### config.mk
export PLATFORM = ihp-sg13g2
export DESIGN_NAME = bist_sweep_ctrl_flat
export DESIGN_NICKNAME = d
export VERILOG_FILES = /design/src/rtl/bist_pkg.sv /design/src/rtl/bist_sweep_ctrl_if.sv /design/src/rtl/bist_misr.sv /design/src/rtl/bist_sweep_ctrl.sv /design/src/flat_wrapper.sv
export SDC_FILE = /design/constraint.sdc
export NUM_CORES = 1
export LEC_CHECK = 0
export ABC_AREA = 1
export ABC_CLOCK_PERIOD_IN_PS = 1500
export BUFFER_PORTS_ARGS = -buffer_cell sg13g2_buf_2
export CAP_MARGIN = 30
export CELL_PAD_IN_SITES_DETAIL_PLACEMENT = 0
export CELL_PAD_IN_SITES_GLOBAL_PLACEMENT = 2
export CORE_ASPECT_RATIO = 1.5
export CORE_MARGIN = 22
export CORE_UTILIZATION = 37
export CTS_CLUSTER_DIAMETER = 200
export DETAILED_ROUTE_END_ITERATION = 6
export GPL_ROUTABILITY_DRIVEN = 0
export GPL_TIMING_DRIVEN = 0
export PLACE_DENSITY = 0.82
export SLEW_MARGIN = 20
export SYNTH_ARGS = -nofsm -noshare
export SYNTH_HDL_FRONTEND = slang
export SYNTH_HIERARCHICAL = 1
export SYNTH_SLANG_ARGS = --single-unit
### constraint.sdc
create_clock -name clk -period 1.5 [get_ports clk]
set_clock_uncertainty 0.1 [all_clocks]
set_input_delay 0.3 -clock clk [delete_from_list [all_inputs] [get_ports clk]]
set_output_delay 0.3 -clock clk [all_outputs]
set_load 0.1 [all_outputs]
### src/rtl/bist_pkg.sv
// Shared types and defaults for the BIST sweep controller.
package bist_pkg;

  typedef enum logic [1:0] {
    IDLE    = 2'd0,
    APPLY   = 2'd1,
    CAPTURE = 2'd2,
    DONE    = 2'd3
  } state_t;

  localparam logic MODE_EXH  = 1'b0;
  localparam logic MODE_LFSR = 1'b1;

  localparam logic [15:0] DEF_MISR_POLY = 16'h1021;
  localparam logic [6:0]  DEF_PAT_POLY  = 7'h60;

endpackage

### src/rtl/bist_sweep_ctrl_if.sv
// Harness and netlist-side signals of the sweep controller.
// golden_sig/pass exist only when BIST_GOLDEN_CMP_EN is defined.
interface bist_sweep_ctrl_if #(
  parameter int NIN    = 7,
  parameter int NOUT   = 2,
  parameter int MISR_W = 16
);
  logic              start;
  logic              mode;
  logic              abort;
  logic [NIN-1:0]    pattern;
  logic [NOUT-1:0]   dut_resp;
  logic              busy;
  logic              done;
  logic [MISR_W-1:0] signature;
`ifdef BIST_GOLDEN_CMP_EN
  logic [MISR_W-1:0] golden_sig;
  logic              pass;

  modport master (
    output start, mode, abort, dut_resp, golden_sig,
    input  pattern, busy, done, signature, pass
  );
  modport slave (
    input  start, mode, abort, dut_resp, golden_sig,
    output pattern, busy, done, signature, pass
  );
`else
  modport master (
    output start, mode, abort, dut_resp,
    input  pattern, busy, done, signature
  );
  modport slave (
    input  start, mode, abort, dut_resp,
    output pattern, busy, done, signature
  );
`endif
endinterface

### src/rtl/bist_misr.sv
// Galois-form multiple-input signature register; clr wins over en.
module bist_misr
  import bist_pkg::*;
#(
  parameter int            W    = 16,
  parameter logic [W-1:0]  POLY = W'(DEF_MISR_POLY),
  parameter int            DW   = 2
) (
  input  logic          clk,
  input  logic          rst,
  input  logic          clr,
  input  logic          en,
  input  logic [DW-1:0] din,
  output logic [W-1:0]  sig
);

  logic [W-1:0] sig_nxt;

  always_comb begin
    sig_nxt = {sig[W-2:0], 1'b0} ^ (sig[W-1] ? POLY : '0) ^ W'(din);
  end

  always_ff @(posedge clk) begin
    if (rst || clr) begin
      sig <= '0;
    end else if (en) begin
      sig <= sig_nxt;
    end
  end

endmodule

### src/rtl/bist_sweep_ctrl.sv
// Pattern sweep sequencer feeding a combinational netlist and compacting its responses.
// Optional golden-signature comparator enabled by BIST_GOLDEN_CMP_EN.
//   state   | meaning
//   IDLE    | waiting for start, outputs hold
//   APPLY   | pattern driven, settle hold (SETTLE_CYC cycles)
//   CAPTURE | response folded into MISR, pattern advances
//   DONE    | sweep complete, signature stable
module bist_sweep_ctrl
  import bist_pkg::*;
#(
  parameter int                NIN        = 7,
  parameter int                NOUT       = 2,
  parameter int                MISR_W     = 16,
  parameter logic [MISR_W-1:0] MISR_POLY  = MISR_W'(DEF_MISR_POLY),
  parameter logic [NIN-1:0]    PAT_POLY   = NIN'(DEF_PAT_POLY),
  parameter int                SETTLE_CYC = 0
) (
  input  logic               clk,
  input  logic               rst,
  bist_sweep_ctrl_if.slave   bif
);

  localparam logic [NIN:0] LAST_EXH   = {1'b0, {NIN{1'b1}}};
  localparam logic [NIN:0] LAST_LFSR  = LAST_EXH - (NIN+1)'(1);
  localparam logic [3:0]   HOLD_LOAD  = (SETTLE_CYC == 0) ? 4'd0 : 4'(SETTLE_CYC - 1);
  localparam bit           HAS_SETTLE = (SETTLE_CYC != 0);

  state_t            state_q, state_d;
  logic              mode_q;
  logic [NIN-1:0]    pat_q, pat_nxt;
  logic [NIN:0]      pat_cnt_q, last_idx;
  logic [3:0]        hold_q;
  logic              start_ok, abort_ok, cap_en, last_pat;
  logic [MISR_W-1:0] sig;

  always_comb begin
    start_ok = bif.start && (state_q == IDLE || state_q == DONE);
    abort_ok = bif.abort && (state_q == APPLY || state_q == CAPTURE);
    cap_en   = (state_q == CAPTURE) && !bif.abort;
    last_idx = (mode_q == MODE_EXH) ? LAST_EXH : LAST_LFSR;
    last_pat = (pat_cnt_q == last_idx);
    pat_nxt  = (mode_q == MODE_LFSR) ? ((pat_q >> 1) ^ (pat_q[0] ? PAT_POLY : '0))
                                     : pat_q + 1'b1;
    state_d  = state_q;
    case (state_q)
      IDLE, DONE: begin
        if (bif.start) state_d = HAS_SETTLE ? APPLY : CAPTURE;
      end
      APPLY: begin
        if (bif.abort)        state_d = IDLE;
        else if (hold_q == 0) state_d = CAPTURE;
      end
      CAPTURE: begin
        if (bif.abort)   state_d = IDLE;
        else if (last_pat) state_d = DONE;
        else             state_d = HAS_SETTLE ? APPLY : CAPTURE;
      end
      default: state_d = IDLE;
    endcase
  end

  always_ff @(posedge clk) begin
    if (rst) begin
      state_q <= IDLE;
    end else begin
      state_q <= state_d;
    end
  end

  // Settle hold is a down-counter reloaded whenever a new pattern goes out.
  always_ff @(posedge clk) begin
    if (rst) begin
      mode_q    <= MODE_EXH;
      pat_q     <= '0;
      pat_cnt_q <= '0;
      hold_q    <= '0;
    end else if (start_ok) begin
      mode_q    <= bif.mode;
      pat_q     <= (bif.mode == MODE_LFSR) ? NIN'(1) : '0;
      pat_cnt_q <= '0;
      hold_q    <= HOLD_LOAD;
    end else if (cap_en) begin
      pat_q     <= pat_nxt;
      pat_cnt_q <= last_pat ? '0 : pat_cnt_q + 1'b1;
      hold_q    <= HOLD_LOAD;
    end else if (state_q == APPLY && hold_q != 0) begin
      hold_q    <= hold_q - 1'b1;
    end
  end

  bist_misr #(
    .W    (MISR_W),
    .POLY (MISR_POLY),
    .DW   (NOUT)
  ) u_misr (
    .clk (clk),
    .rst (rst),
    .clr (start_ok),
    .en  (cap_en),
    .din (bif.dut_resp),
    .sig (sig)
  );

  assign bif.pattern   = pat_q;
  assign bif.busy      = (state_q == APPLY) || (state_q == CAPTURE);
  assign bif.done      = (state_q == DONE);
  assign bif.signature = sig;

`ifdef BIST_GOLDEN_CMP_EN
  // Compare the value the MISR is about to take so pass lands with DONE.
  logic              pass_q;
  logic [MISR_W-1:0] sig_fin;

  always_comb begin
    sig_fin = {sig[MISR_W-2:0], 1'b0} ^ (sig[MISR_W-1] ? MISR_POLY : '0) ^ MISR_W'(bif.dut_resp);
  end

  always_ff @(posedge clk) begin
    if (rst) begin
      pass_q <= 1'b0;
    end else if (start_ok || abort_ok) begin
      pass_q <= 1'b0;
    end else if (cap_en && last_pat) begin
      pass_q <= (sig_fin == bif.golden_sig);
    end
  end

  assign bif.pass = pass_q;
`endif

endmodule

### src/flat_wrapper.sv
// flat-port wrapper written by rule: the top's interface ports become plain ports
module bist_sweep_ctrl_flat import bist_pkg::*;
#(
  parameter int                NIN        = 7,
  parameter int                NOUT       = 2,
  parameter int                MISR_W     = 16,
  parameter logic [MISR_W-1:0] MISR_POLY  = MISR_W'(DEF_MISR_POLY),
  parameter logic [NIN-1:0]    PAT_POLY   = NIN'(DEF_PAT_POLY),
  parameter int                SETTLE_CYC = 0
)
  (clk, rst, bif_start, bif_mode, bif_abort, bif_dut_resp, bif_pattern, bif_busy, bif_done, bif_signature);
  bist_sweep_ctrl_if #(.NIN(NIN), .NOUT(NOUT), .MISR_W(MISR_W)) bif_i ();
  input  logic clk;
  input  logic rst;
  input wire logic [$bits(bif_i.start)-1:0] bif_start;
  input wire logic [$bits(bif_i.mode)-1:0] bif_mode;
  input wire logic [$bits(bif_i.abort)-1:0] bif_abort;
  input wire logic [$bits(bif_i.dut_resp)-1:0] bif_dut_resp;
  output wire logic [$bits(bif_i.pattern)-1:0] bif_pattern;
  output wire logic [$bits(bif_i.busy)-1:0] bif_busy;
  output wire logic [$bits(bif_i.done)-1:0] bif_done;
  output wire logic [$bits(bif_i.signature)-1:0] bif_signature;
  assign bif_i.start = bif_start;
  assign bif_i.mode = bif_mode;
  assign bif_i.abort = bif_abort;
  assign bif_i.dut_resp = bif_dut_resp;
  assign bif_pattern = bif_i.pattern;
  assign bif_busy = bif_i.busy;
  assign bif_done = bif_i.done;
  assign bif_signature = bif_i.signature;
  bist_sweep_ctrl #(.NIN(NIN), .NOUT(NOUT), .MISR_W(MISR_W), .MISR_POLY(MISR_POLY), .PAT_POLY(PAT_POLY), .SETTLE_CYC(SETTLE_CYC)) u_core (.clk(clk), .rst(rst), .bif(bif_i));
endmodule
==> results of run 1 <==
[area by class of cell]
type                    count  area, sq um
fillers                   646         5450
flip-flops and latches     38         1860
multi-input cells         164         1510
repair buffers             35          318
tie cells                  38          276
plain buffers              16          203
inverters                  26          171
clock buffers               9          131
clock inverters             2         10.9
[cell usage after synthesis, types with 2 or more instances]
cell and count:
dfrbpq_1 38, nand2_2 2, nand3_1 10, inv_1 20, buf_1 12, nor2_1 20
nand2b_1 7, tiehi 2, nor3_2 3, a21oi_2 10, o21ai_1 10, nor2b_1 3
inv_4 2, nor3_1 10, xnor2_1 7, a21oi_1 15, nor2_2 5, inv_2 3
nand3b_1 2, buf_8 3, nand2_1 53
[worst max-delay path, delay by kind of cell, from the launching register on]
kind,cells,cell delay [ps]
buffers and inverters,3,320
AND/OR/NAND/NOR,2,160
flip-flops,1,240
[sequential cells by signal (all words and copies together), names as in the netlist]
register	flops
u_core/state_q	2
u_core/mode_q	1
u_core/u_misr/sig	16
u_core/bif.pattern	7
u_core/hold_q	4
u_core/pat_cnt_q	8
[path summary, 6_finish.rpt]
kind	startpoint	endpoint	slack (ps)	cells after the start
setup reg to reg	u_core/state_q[0]	u_core/u_misr/sig[4]	160	10
setup / recovery	u_core/state_q[0]	bif_busy	150	5
hold / removal	rst	u_core/bif.pattern[0]	150	2
hold reg to reg	u_core/hold_q[3]	u_core/hold_q[3]	190	2
[cell families (layout without fill, tap and decap cells)]
logic type      after synthesis  in the layout
compound gates               37             37
xor+xnor                      8              8
buf+inv                      42             88
flops                        38             38
other cells                   2             38
simple gates                119            119
[report_power, final]
part / internal, mW / total, mW / switching [mW]
sequential: 1.40 / 1.42 / 0.0195
clock: 0.224 / 0.465 / 0.241
combinational: 0.0760 / 0.253 / 0.177
[per-layer routing]
| metal | global-route usage | share of wire |
|---|---|---|
| Metal2 | 0.134 | 0.60 |
| Metal3 | 0.0639 | 0.39 |
| Metal4 | 0 | 0.0089 |
| Metal5 | 0 | 0 |
[stage by stage]
stage | hold WS, ps | utilization | worst slack [ps] | area [sq um]
final | 154 | 0.451 | 148 | 4480
after CTS | 144 | 0.451 | 48.4 | 4470
after detailed placement | 180 | 0.436 | 30.1 | 4330
after floorplan | 166 | - | 44.9 | 4020
after global placement | 182 | 0.433 | 47.9 | 4300
after global routing | 142 | 0.451 | 31.3 | 4480
[repair_timing]
item	in CTS	in global routing
hold buffers	0	0
setup endpoints to repair	0	9
gates resized for setup	0	2
hold endpoints to repair	0	0
==> results.json, run 1 <==
{
  "ir_drop_v": 0.00372,
  "yosysTopAreaCell": "dfrbpq_1",
  "tns_ps": 0,
  "clock_sinks": 38,
  "wl_per_cell_um": 20.8,
  "via_count": 1669,
  "netlist.area_leader.share": 0.495,
  "yosys_warnings": 5,
  "grt_usage": 0.0474,
  "crit_required_ps": 1100,
  "finalSetupViolCount": 0,
  "path_max_fanout": 5,
  "htreeDepth": 3,
  "grt_pass1_wl_um": 10800,
  "synth_comb_area_leader": "simple AND/OR/NAND/NOR gates",
  "dieHeight_um": 167,
  "synth.area.top_cells": "dfrbpq_1 49%, nand2_1 10%, a21oi_2 3.9%, nor2_1 3.9%, a21oi_1 3.6%",
  "fmax_ghz": 0.740,
  "synthCells": 246,
  "hold_viol": 0,
  "std_cell_rows": 32,
  "ios": 32,
  "drive_gt1_frac": 0.223,
  "cp_slowest_stage_delay_ps": 240,
  "criticalPathCategory": "register to output pin",
  "numCtsBuffers": 9,
  "drt_iter0_drc": 81,
  "hold_class": "primary input to register",
  "wl_metal4_um": 61,
  "final_cell_mix": "53 x nand2_1, 38 x dfrbpq_1, 38 x tiehi",
  "layout_commonest_cell": "nand2_1",
  "die_w_um": 126,
  "clk_pin_slew_worst_paths_ps": 40,
  "tapCellCount": 0,
  "arrival_ps": 950,
  "crit_chain": "nand2_2, inv_1, nor2_2, inv_1, buf_4",
  "cts_tree": "done",
  "initial_core_util": 0.379,
  "wl_metal2_um": 4110,
  "diodes": 0,
  "synth-xor-area-share": 0.0309,
  "nets": 335,
  "grt_pass1_vias": 1657,
  "p_per_area_mw_per_mm2": 477,
  "drv_fanout": 0,
  "grt_remaining_overflow": 0,
  "synth_seq_cells": 38,
  "max_cap_viol_count": 0,
  "fin_cells": 328,
  "p_leak_nw": 351,
  "cp_slowest_cell": "dfrbpq_1",
  "synth.avg_cell_area_sq_um": 15.3,
  "power_mw": 2.14,
  "worst_slew_pin_slew_ps": 335,
  "synthSimpleGateAreaFrac": 0.266,
  "hpwl_um": 5350,
  "first_pass_iters": 4,
  "timing.final.max_slew_violations": 0,
  "finalCritPeriodShare": 0.901,
  "drc": 0,
  "area_delta_synth_final_pct": 19.2,
  "ys_seq_area_frac": 0.495,
  "die-area_sq_mm": 0.0212,
  "maxSlewHeadroom": 0.866,
  "syn_area_sq_mm": 0.00376,
  "clock_latency_ps": 230,
  "start_kind": "register",
  "clk_path_buf_depth": 2,
  "period_needed_ps": 1350,
  "endpoint_kind": "output pin",
  "route.metal3.wl_um": 2660,
  "root_buffer": "buf_4",
  "placed_cells": 317,
  "cts_setup_buffers": 0,
  "io_buffers": 31,
  "crit_top_cell": "inv_1",
  "drt-total-wl_um": 6840,
  "antenna_found_initial": 0,
  "synth_top_flop_cell": "dfrbpq_1",
  "synth-compound-area-share": 0.105,
  "synth.area.mux_share": 0,
  "vias_per_cell": 5.09,
  "core_sq_mm": 0.00993,
  "run_status": "completed",
  "grt_setup_unrepaired": "false",
  "grt_max_degree": 9,
  "ant_nets": 0,
  "yosysUniqueCellTypes": 30
}
Note: power is estimated with default switching activity, not from simulation.
==> inputs of run 2 (changes only) <==
--- a/config.mk
+++ b/config.mk
@@ -13,12 +13,13 @@
 export CELL_PAD_IN_SITES_GLOBAL_PLACEMENT = 2
 export CORE_ASPECT_RATIO = 1.5
 export CORE_MARGIN = 22
-export CORE_UTILIZATION = 37
+export CORE_UTILIZATION = 38
+export CTS_BUF_LIST = sg13g2_buf_4
 export CTS_CLUSTER_DIAMETER = 200
 export DETAILED_ROUTE_END_ITERATION = 6
 export GPL_ROUTABILITY_DRIVEN = 0
 export GPL_TIMING_DRIVEN = 0
-export PLACE_DENSITY = 0.82
+export PLACE_DENSITY = 0.84
 export SLEW_MARGIN = 20
 export SYNTH_ARGS = -nofsm -noshare
 export SYNTH_HDL_FRONTEND = slang
==> results.json, run 2 (synthesis results as in run 1) <==
{
  "die_w_um": 125,
  "dieHeight_um": 166,
  "placed_cell_area_sq_mm": 0.00433,
  "largest_reg_flops": 16,
  "crit_chain": "nand2_2, inv_1, nor2_2, inv_1, buf_2",
  "ir_drop_v": 0.0275,
  "r2r_cells": 10,
  "grtUsagemetal4": 0,
  "diodes": 0,
  "via_count": 1688,
  "grt_use_metal3": 0.0632,
  "drt-total-wl_um": 6720,
  "ios": 32,
  "tns_ps": 0,
  "endpoint_kind": "output pin",
  "grt_pass1_wl_um": 11000,
  "layout_commonest_cell": "nand2_1",
  "criticalPathCategory": "register to output pin",
  "grt_usage": 0.0489,
  "grt_pass1_vias": 1660,
  "antenna_found_initial": 0,
  "fill_cells": 623,
  "min_to": "u_core/bif.pattern[0]",
  "grt_setup_unrepaired": "false",
  "max_cap_viol_count": 0,
  "std_cell_rows": 32,
  "fin_cells": 328,
  "first_pass_iters": 4,
  "grt_remaining_overflow": 0,
  "power_mw": 2.13,
  "cts_tree": "done",
  "fmax_ghz": 0.720,
  "cp_slowest_stage_delay_ps": 250,
  "placed_cells": 317,
  "core_sq_mm": 0.00981,
  "regMostFlops": "u_core/u_misr/sig",
  "vias_per_cell": 5.15,
  "area_delta_synth_final_pct": 19.0,
  "use_metal2": 0.142,
  "cts_setup_buffers": 0,
  "finalCritPeriodShare": 0.926,
  "crit_required_ps": 1100,
  "gr-max-usage-layer": "Metal2",
  "run_status": "completed",
  "cp_slowest_cell": "dfrbpq_1",
  "p_per_area_mw_per_mm2": 477,
  "finalSetupViolCount": 0,
  "drc": 0,
  "period_needed_ps": 1390,
  "hold_buffers": 0,
  "timing.rr.start": "u_core/state_q[0]",
  "hold_class": "primary input to register",
  "die-area_sq_mm": 0.0208,
  "io_buffers": 31,
  "hold_viol": 0,
  "holdWs_ps": 148,
  "htreeDepth": 3,
  "worst_slew_pin_slew_ps": 307,
  "min-delay-start": "rst",
  "final_core_util": 0.456,
  "maxSlewHeadroom": 0.878,
  "timing.final.max_slew_violations": 0,
  "final_cell_mix": "53 x nand2_1, 38 x dfrbpq_1, 38 x tiehi",
  "clk_pin_slew_worst_paths_ps": 40,
  "tapCellCount": 0,
  "wl_per_cell_um": 20.5,
  "clock_sinks": 38,
  "nets": 335,
  "ant_nets": 0,
  "setup_slack_ps": 111,
  "clock_latency_ps": 230,
  "drt_iter0_drc": 65,
  "arrival_ps": 990,
  "post-place-ws_ps": 47.1,
  "crit_top_cell": "inv_1",
  "hpwl_um": 5340,
  "start_kind": "register",
  "finalInstanceArea_sq_mm": 0.00448,
  "path_max_fanout": 5,
  "initial_core_util": 0.383,
  "numCtsBuffers": 9,
  "clk_path_buf_depth": 2,
  "root_buffer": "buf_4",
  "p_leak_nw": 347,
  "ff2ff_setup_slack_ps": 170,
  "drv_fanout": 0,
  "drive_gt1_frac": 0.223,
  "min_path_cells": 2,
  "grt_max_degree": 9,
  "r2r-end": "u_core/u_misr/sig[8]"
}
## run 2: layout make-up
type / count / area, sq um / area share
Tie cell: 38 / 276 / 0.0616
Timing Repair Buffer: 35 / 312 / 0.0697
Clock buffer: 9 / 131 / 0.0292
Multi-Input combinational cell: 164 / 1510 / 0.338
Sequential cell: 38 / 1860 / 0.416
Buffer: 16 / 203 / 0.0454
Inverter: 26 / 171 / 0.0381
Clock inverter: 2 / 10.9 / 0.00243
## run 2: worst max path at each step
stage,start,to,slack (ps),cells past startpoint
2_1_floorplan,u_core/bif.pattern[0],u_core/bif.pattern[6],40,7
3_3_place_gp,bif_abort,u_core/pat_cnt_q[7],60,7
3_5_place_dp,bif_abort,u_core/pat_cnt_q[7],50,7
4_1_cts,u_core/state_q[0],u_core/u_misr/sig[8],60,10
5_1_grt,u_core/state_q[0],bif_busy,6,5
6_report,u_core/state_q[0],bif_busy,110,5
## run 2: where the power goes
| part | internal [mW] | switching [mW] |
|---|---|---|
| Sequential | 1.40 | 0.0187 |
| Clock | 0.224 | 0.240 |
| Combinational | 0.0742 | 0.178 |
## run 2: layer usage
metal,vias up,wire length (um),share of wire
Metal4,0,210,0.031
Metal2,738,3910,0.58
Metal1,936,-,-
Metal3,14,2590,0.39
Metal5,-,0,0
## run 2: timing repair
| action | 4_1_cts | 5_1_grt |
|---|---|---|
| endpoints found under the hold margin | 0 | 0 |
| endpoints found under the setup margin | 0 | 8 |
| resized for setup | 0 | 1 |
## run 2: worst max-delay path, delay by kind of cell, from the launching register on
kind                   cells  cell delay (ps)
DFF                        1              250
buffers and inverters      3              350
and+or+nand+nor            2              150
==> inputs of run 3 (changes only) <==
--- a/config.mk
+++ b/config.mk
@@ -5,7 +5,6 @@
 export SDC_FILE = /design/constraint.sdc
 export NUM_CORES = 1
 export LEC_CHECK = 0
-export ABC_AREA = 1
 export ABC_CLOCK_PERIOD_IN_PS = 1500
 export BUFFER_PORTS_ARGS = -buffer_cell sg13g2_buf_2
 export CAP_MARGIN = 30
@@ -13,7 +12,7 @@
 export CELL_PAD_IN_SITES_GLOBAL_PLACEMENT = 2
 export CORE_ASPECT_RATIO = 1.5
 export CORE_MARGIN = 22
-export CORE_UTILIZATION = 38
+export CORE_UTILIZATION = 39
 export CTS_BUF_LIST = sg13g2_buf_4
 export CTS_CLUSTER_DIAMETER = 200
 export DETAILED_ROUTE_END_ITERATION = 6
==> results.json, run 3 <==
{
  "vias_per_cell": 5.23,
  "run_status": "completed",
  "via_count": 1731,
  "p_leak_nw": 328,
  "period_needed_ps": 1410,
  "cts_tree": "done",
  "die_w_um": 125,
  "std_cell_rows": 32,
  "crit_required_ps": 1500,
  "clk_path_buf_depth": 2,
  "grt_pass1_wl_um": 11100,
  "synth-xor-area-share": 0.0566,
  "syn_area_sq_mm": 0.00385,
  "ios": 32,
  "synthCells": 240,
  "drc": 0,
  "core_sq_mm": 0.00975,
  "hold_buffers": 0,
  "power.share.clock": 0.226,
  "post-place-ws_ps": -290,
  "finalCritPeriodShare": 0.938,
  "grt_usage": 0.0488,
  "numCtsBuffers": 9,
  "largest_reg_flops": 16,
  "drt_iter0_drc": 58,
  "grt_pass1_vias": 1803,
  "p_per_area_mw_per_mm2": 431,
  "setup_slack_ps": 92.3,
  "nets": 338,
  "io_buffers": 30,
  "yosysTopAreaCell": "dfrbpq_1",
  "ys_seq_area_frac": 0.484,
  "fill_cells": 628,
  "synth_most_common_cell": "dfrbpq_1",
  "grt_setup_unrepaired": "false",
  "die-area_sq_mm": 0.0207,
  "hold_class": "primary input to register",
  "synthTopCellsByCount": "38 x dfrbpq_1, 22 x nand2_1, 20 x o21ai_1",
  "tapCellCount": 0,
  "synth_top_flop_cell": "dfrbpq_1",
  "yosysUniqueCellTypes": 29,
  "synth-compound-area-share": 0.135,
  "grt_remaining_overflow": 0,
  "p_sw_uw": 350,
  "drv_fanout": 0,
  "arrival_ps": 1410,
  "grt_max_degree": 9,
  "combinationalPowerShare": 0.089,
  "first_pass_iters": 4,
  "start_kind": "register",
  "fmax_ghz": 0.710,
  "final_cell_mix": "38 x dfrbpq_1, 38 x tiehi, 35 x buf_2",
  "maxSlewHeadroom": 0.882,
  "htreeDepth": 3,
  "ant_nets": 0,
  "holdWs_ps": 167,
  "worst_slew_pin_slew_ps": 296,
  "synth.area.top_cells": "dfrbpq_1 48%, xnor2_1 5.7%, o21ai_1 4.7%, nand2_1 4.1%, nand2b_1 4.0%",
  "root_buffer": "buf_4",
  "endpoint_kind": "register",
  "switching_share": 0.173,
  "path_max_fanout": 8,
  "initial_core_util": 0.395,
  "yosys_warnings": 5,
  "p_int_mw": 1.67,
  "netlist.area_leader.share": 0.484,
  "seqPwrFrac": 0.685,
  "area_delta_synth_final_pct": 22.0,
  "antenna_found_initial": 0,
  "hold_viol": 0,
  "multi_input_area_sq_mm": 0.00165,
  "diodes": 0,
  "criticalPathCategory": "register to register",
  "drive_gt1_frac": 0.221,
  "clock_sinks": 38,
  "hpwl_um": 5300,
  "regArea_sq_mm": 0.00186,
  "tns_ps": 0,
  "timing.final.max_slew_violations": 0,
  "drt-total-wl_um": 6870,
  "regMostFlops": "u_core/u_misr/sig",
  "wl_per_cell_um": 20.8,
  "synth_seq_cells": 38,
  "power_mw": 2.02,
  "synthSimpleGateAreaFrac": 0.222,
  "synth.avg_cell_area_sq_um": 16.0,
  "synth.area.mux_share": 0.0141,
  "fin_cells": 331,
  "dieHeight_um": 166,
  "synth_comb_area_leader": "simple AND/OR/NAND/NOR gates",
  "clock_latency_ps": 230,
  "placed_cells": 318,
  "max_cap_viol_count": 0,
  "finalSetupViolCount": 0,
  "ir_drop_v": 0.00406,
  "clk_pin_slew_worst_paths_ps": 40
}
==> run 3: path summary, 6_finish.rpt <==
check,from,end,slack [ps],cells after the start
hold reg to reg,u_core/hold_q[3],u_core/hold_q[3],200,2
setup / recovery,u_core/state_q[0],u_core/u_misr/sig[0],90,11
setup reg to reg,u_core/state_q[0],u_core/u_misr/sig[0],90,11
hold / removal,rst,u_core/bif.pattern[0],170,3
==> run 3: metrics by stage <==
step / cell area [sq um] / utilization
2_1_floorplan: 4110 / -
3_3_place_gp: 4380 / 0.449
3_5_place_dp: 4470 / 0.458
4_1_cts: 4650 / 0.477
5_1_grt: 4700 / 0.482
6_report: 4700 / 0.482
==> run 3: layout make-up <==
cell class	count	share of cell area
Tie cell	38	0.0587
Multi-Input combinational cell	164	0.351
Buffer	24	0.0560
Clock inverter	2	0.00232
Inverter	12	0.0139
Timing Repair Buffer	44	0.0939
Sequential cell	38	0.396
Clock buffer	9	0.0278
==> run 3: worst max-delay path, stage by stage (launching register included) <==
cell      delay, ps
dfrbpq_1        190
buf_8            70
buf_4            80
nand2b_2        110
buf_4            90
buf_4           100
nor2_2           80
buf_8           100
buf_4            90
buf_4           110
o21ai_1          70
a21oi_1          80
==> run 3: cell families after synthesis <==
group,after synthesis
AO/OA/AOI/OAI,50
AND/OR/NAND/NOR,96
buffers and inverters,36
other,2
flip-flops,38
XOR/XNOR,15
multiplexers,3
==> run 3: what timing repair did <==
item                                    4_1_cts  5_1_grt
gates resized for setup                      11        7
endpoints found under the setup margin       17       15
pin swaps                                     0        1
setup buffers                                 1        1
==> run 3: routing by layer <==
metal   global-route usage  routed length, um
Metal2               0.139               4290
Metal3              0.0654               2530
Metal4                   0                 52
Metal5                   0                  0
==> run 3: power groups by stage <==
stage / Sequential [mW] / Clock (mW) / Combinational (mW)
floorplan: 1.42 / 0 / 0.113
global placement: 1.40 / 0 / 0.159
detailed placement: 1.40 / 0 / 0.168
CTS: 1.39 / 0.482 / 0.173
global route: 1.39 / 0.520 / 0.194
finish: 1.39 / 0.457 / 0.180
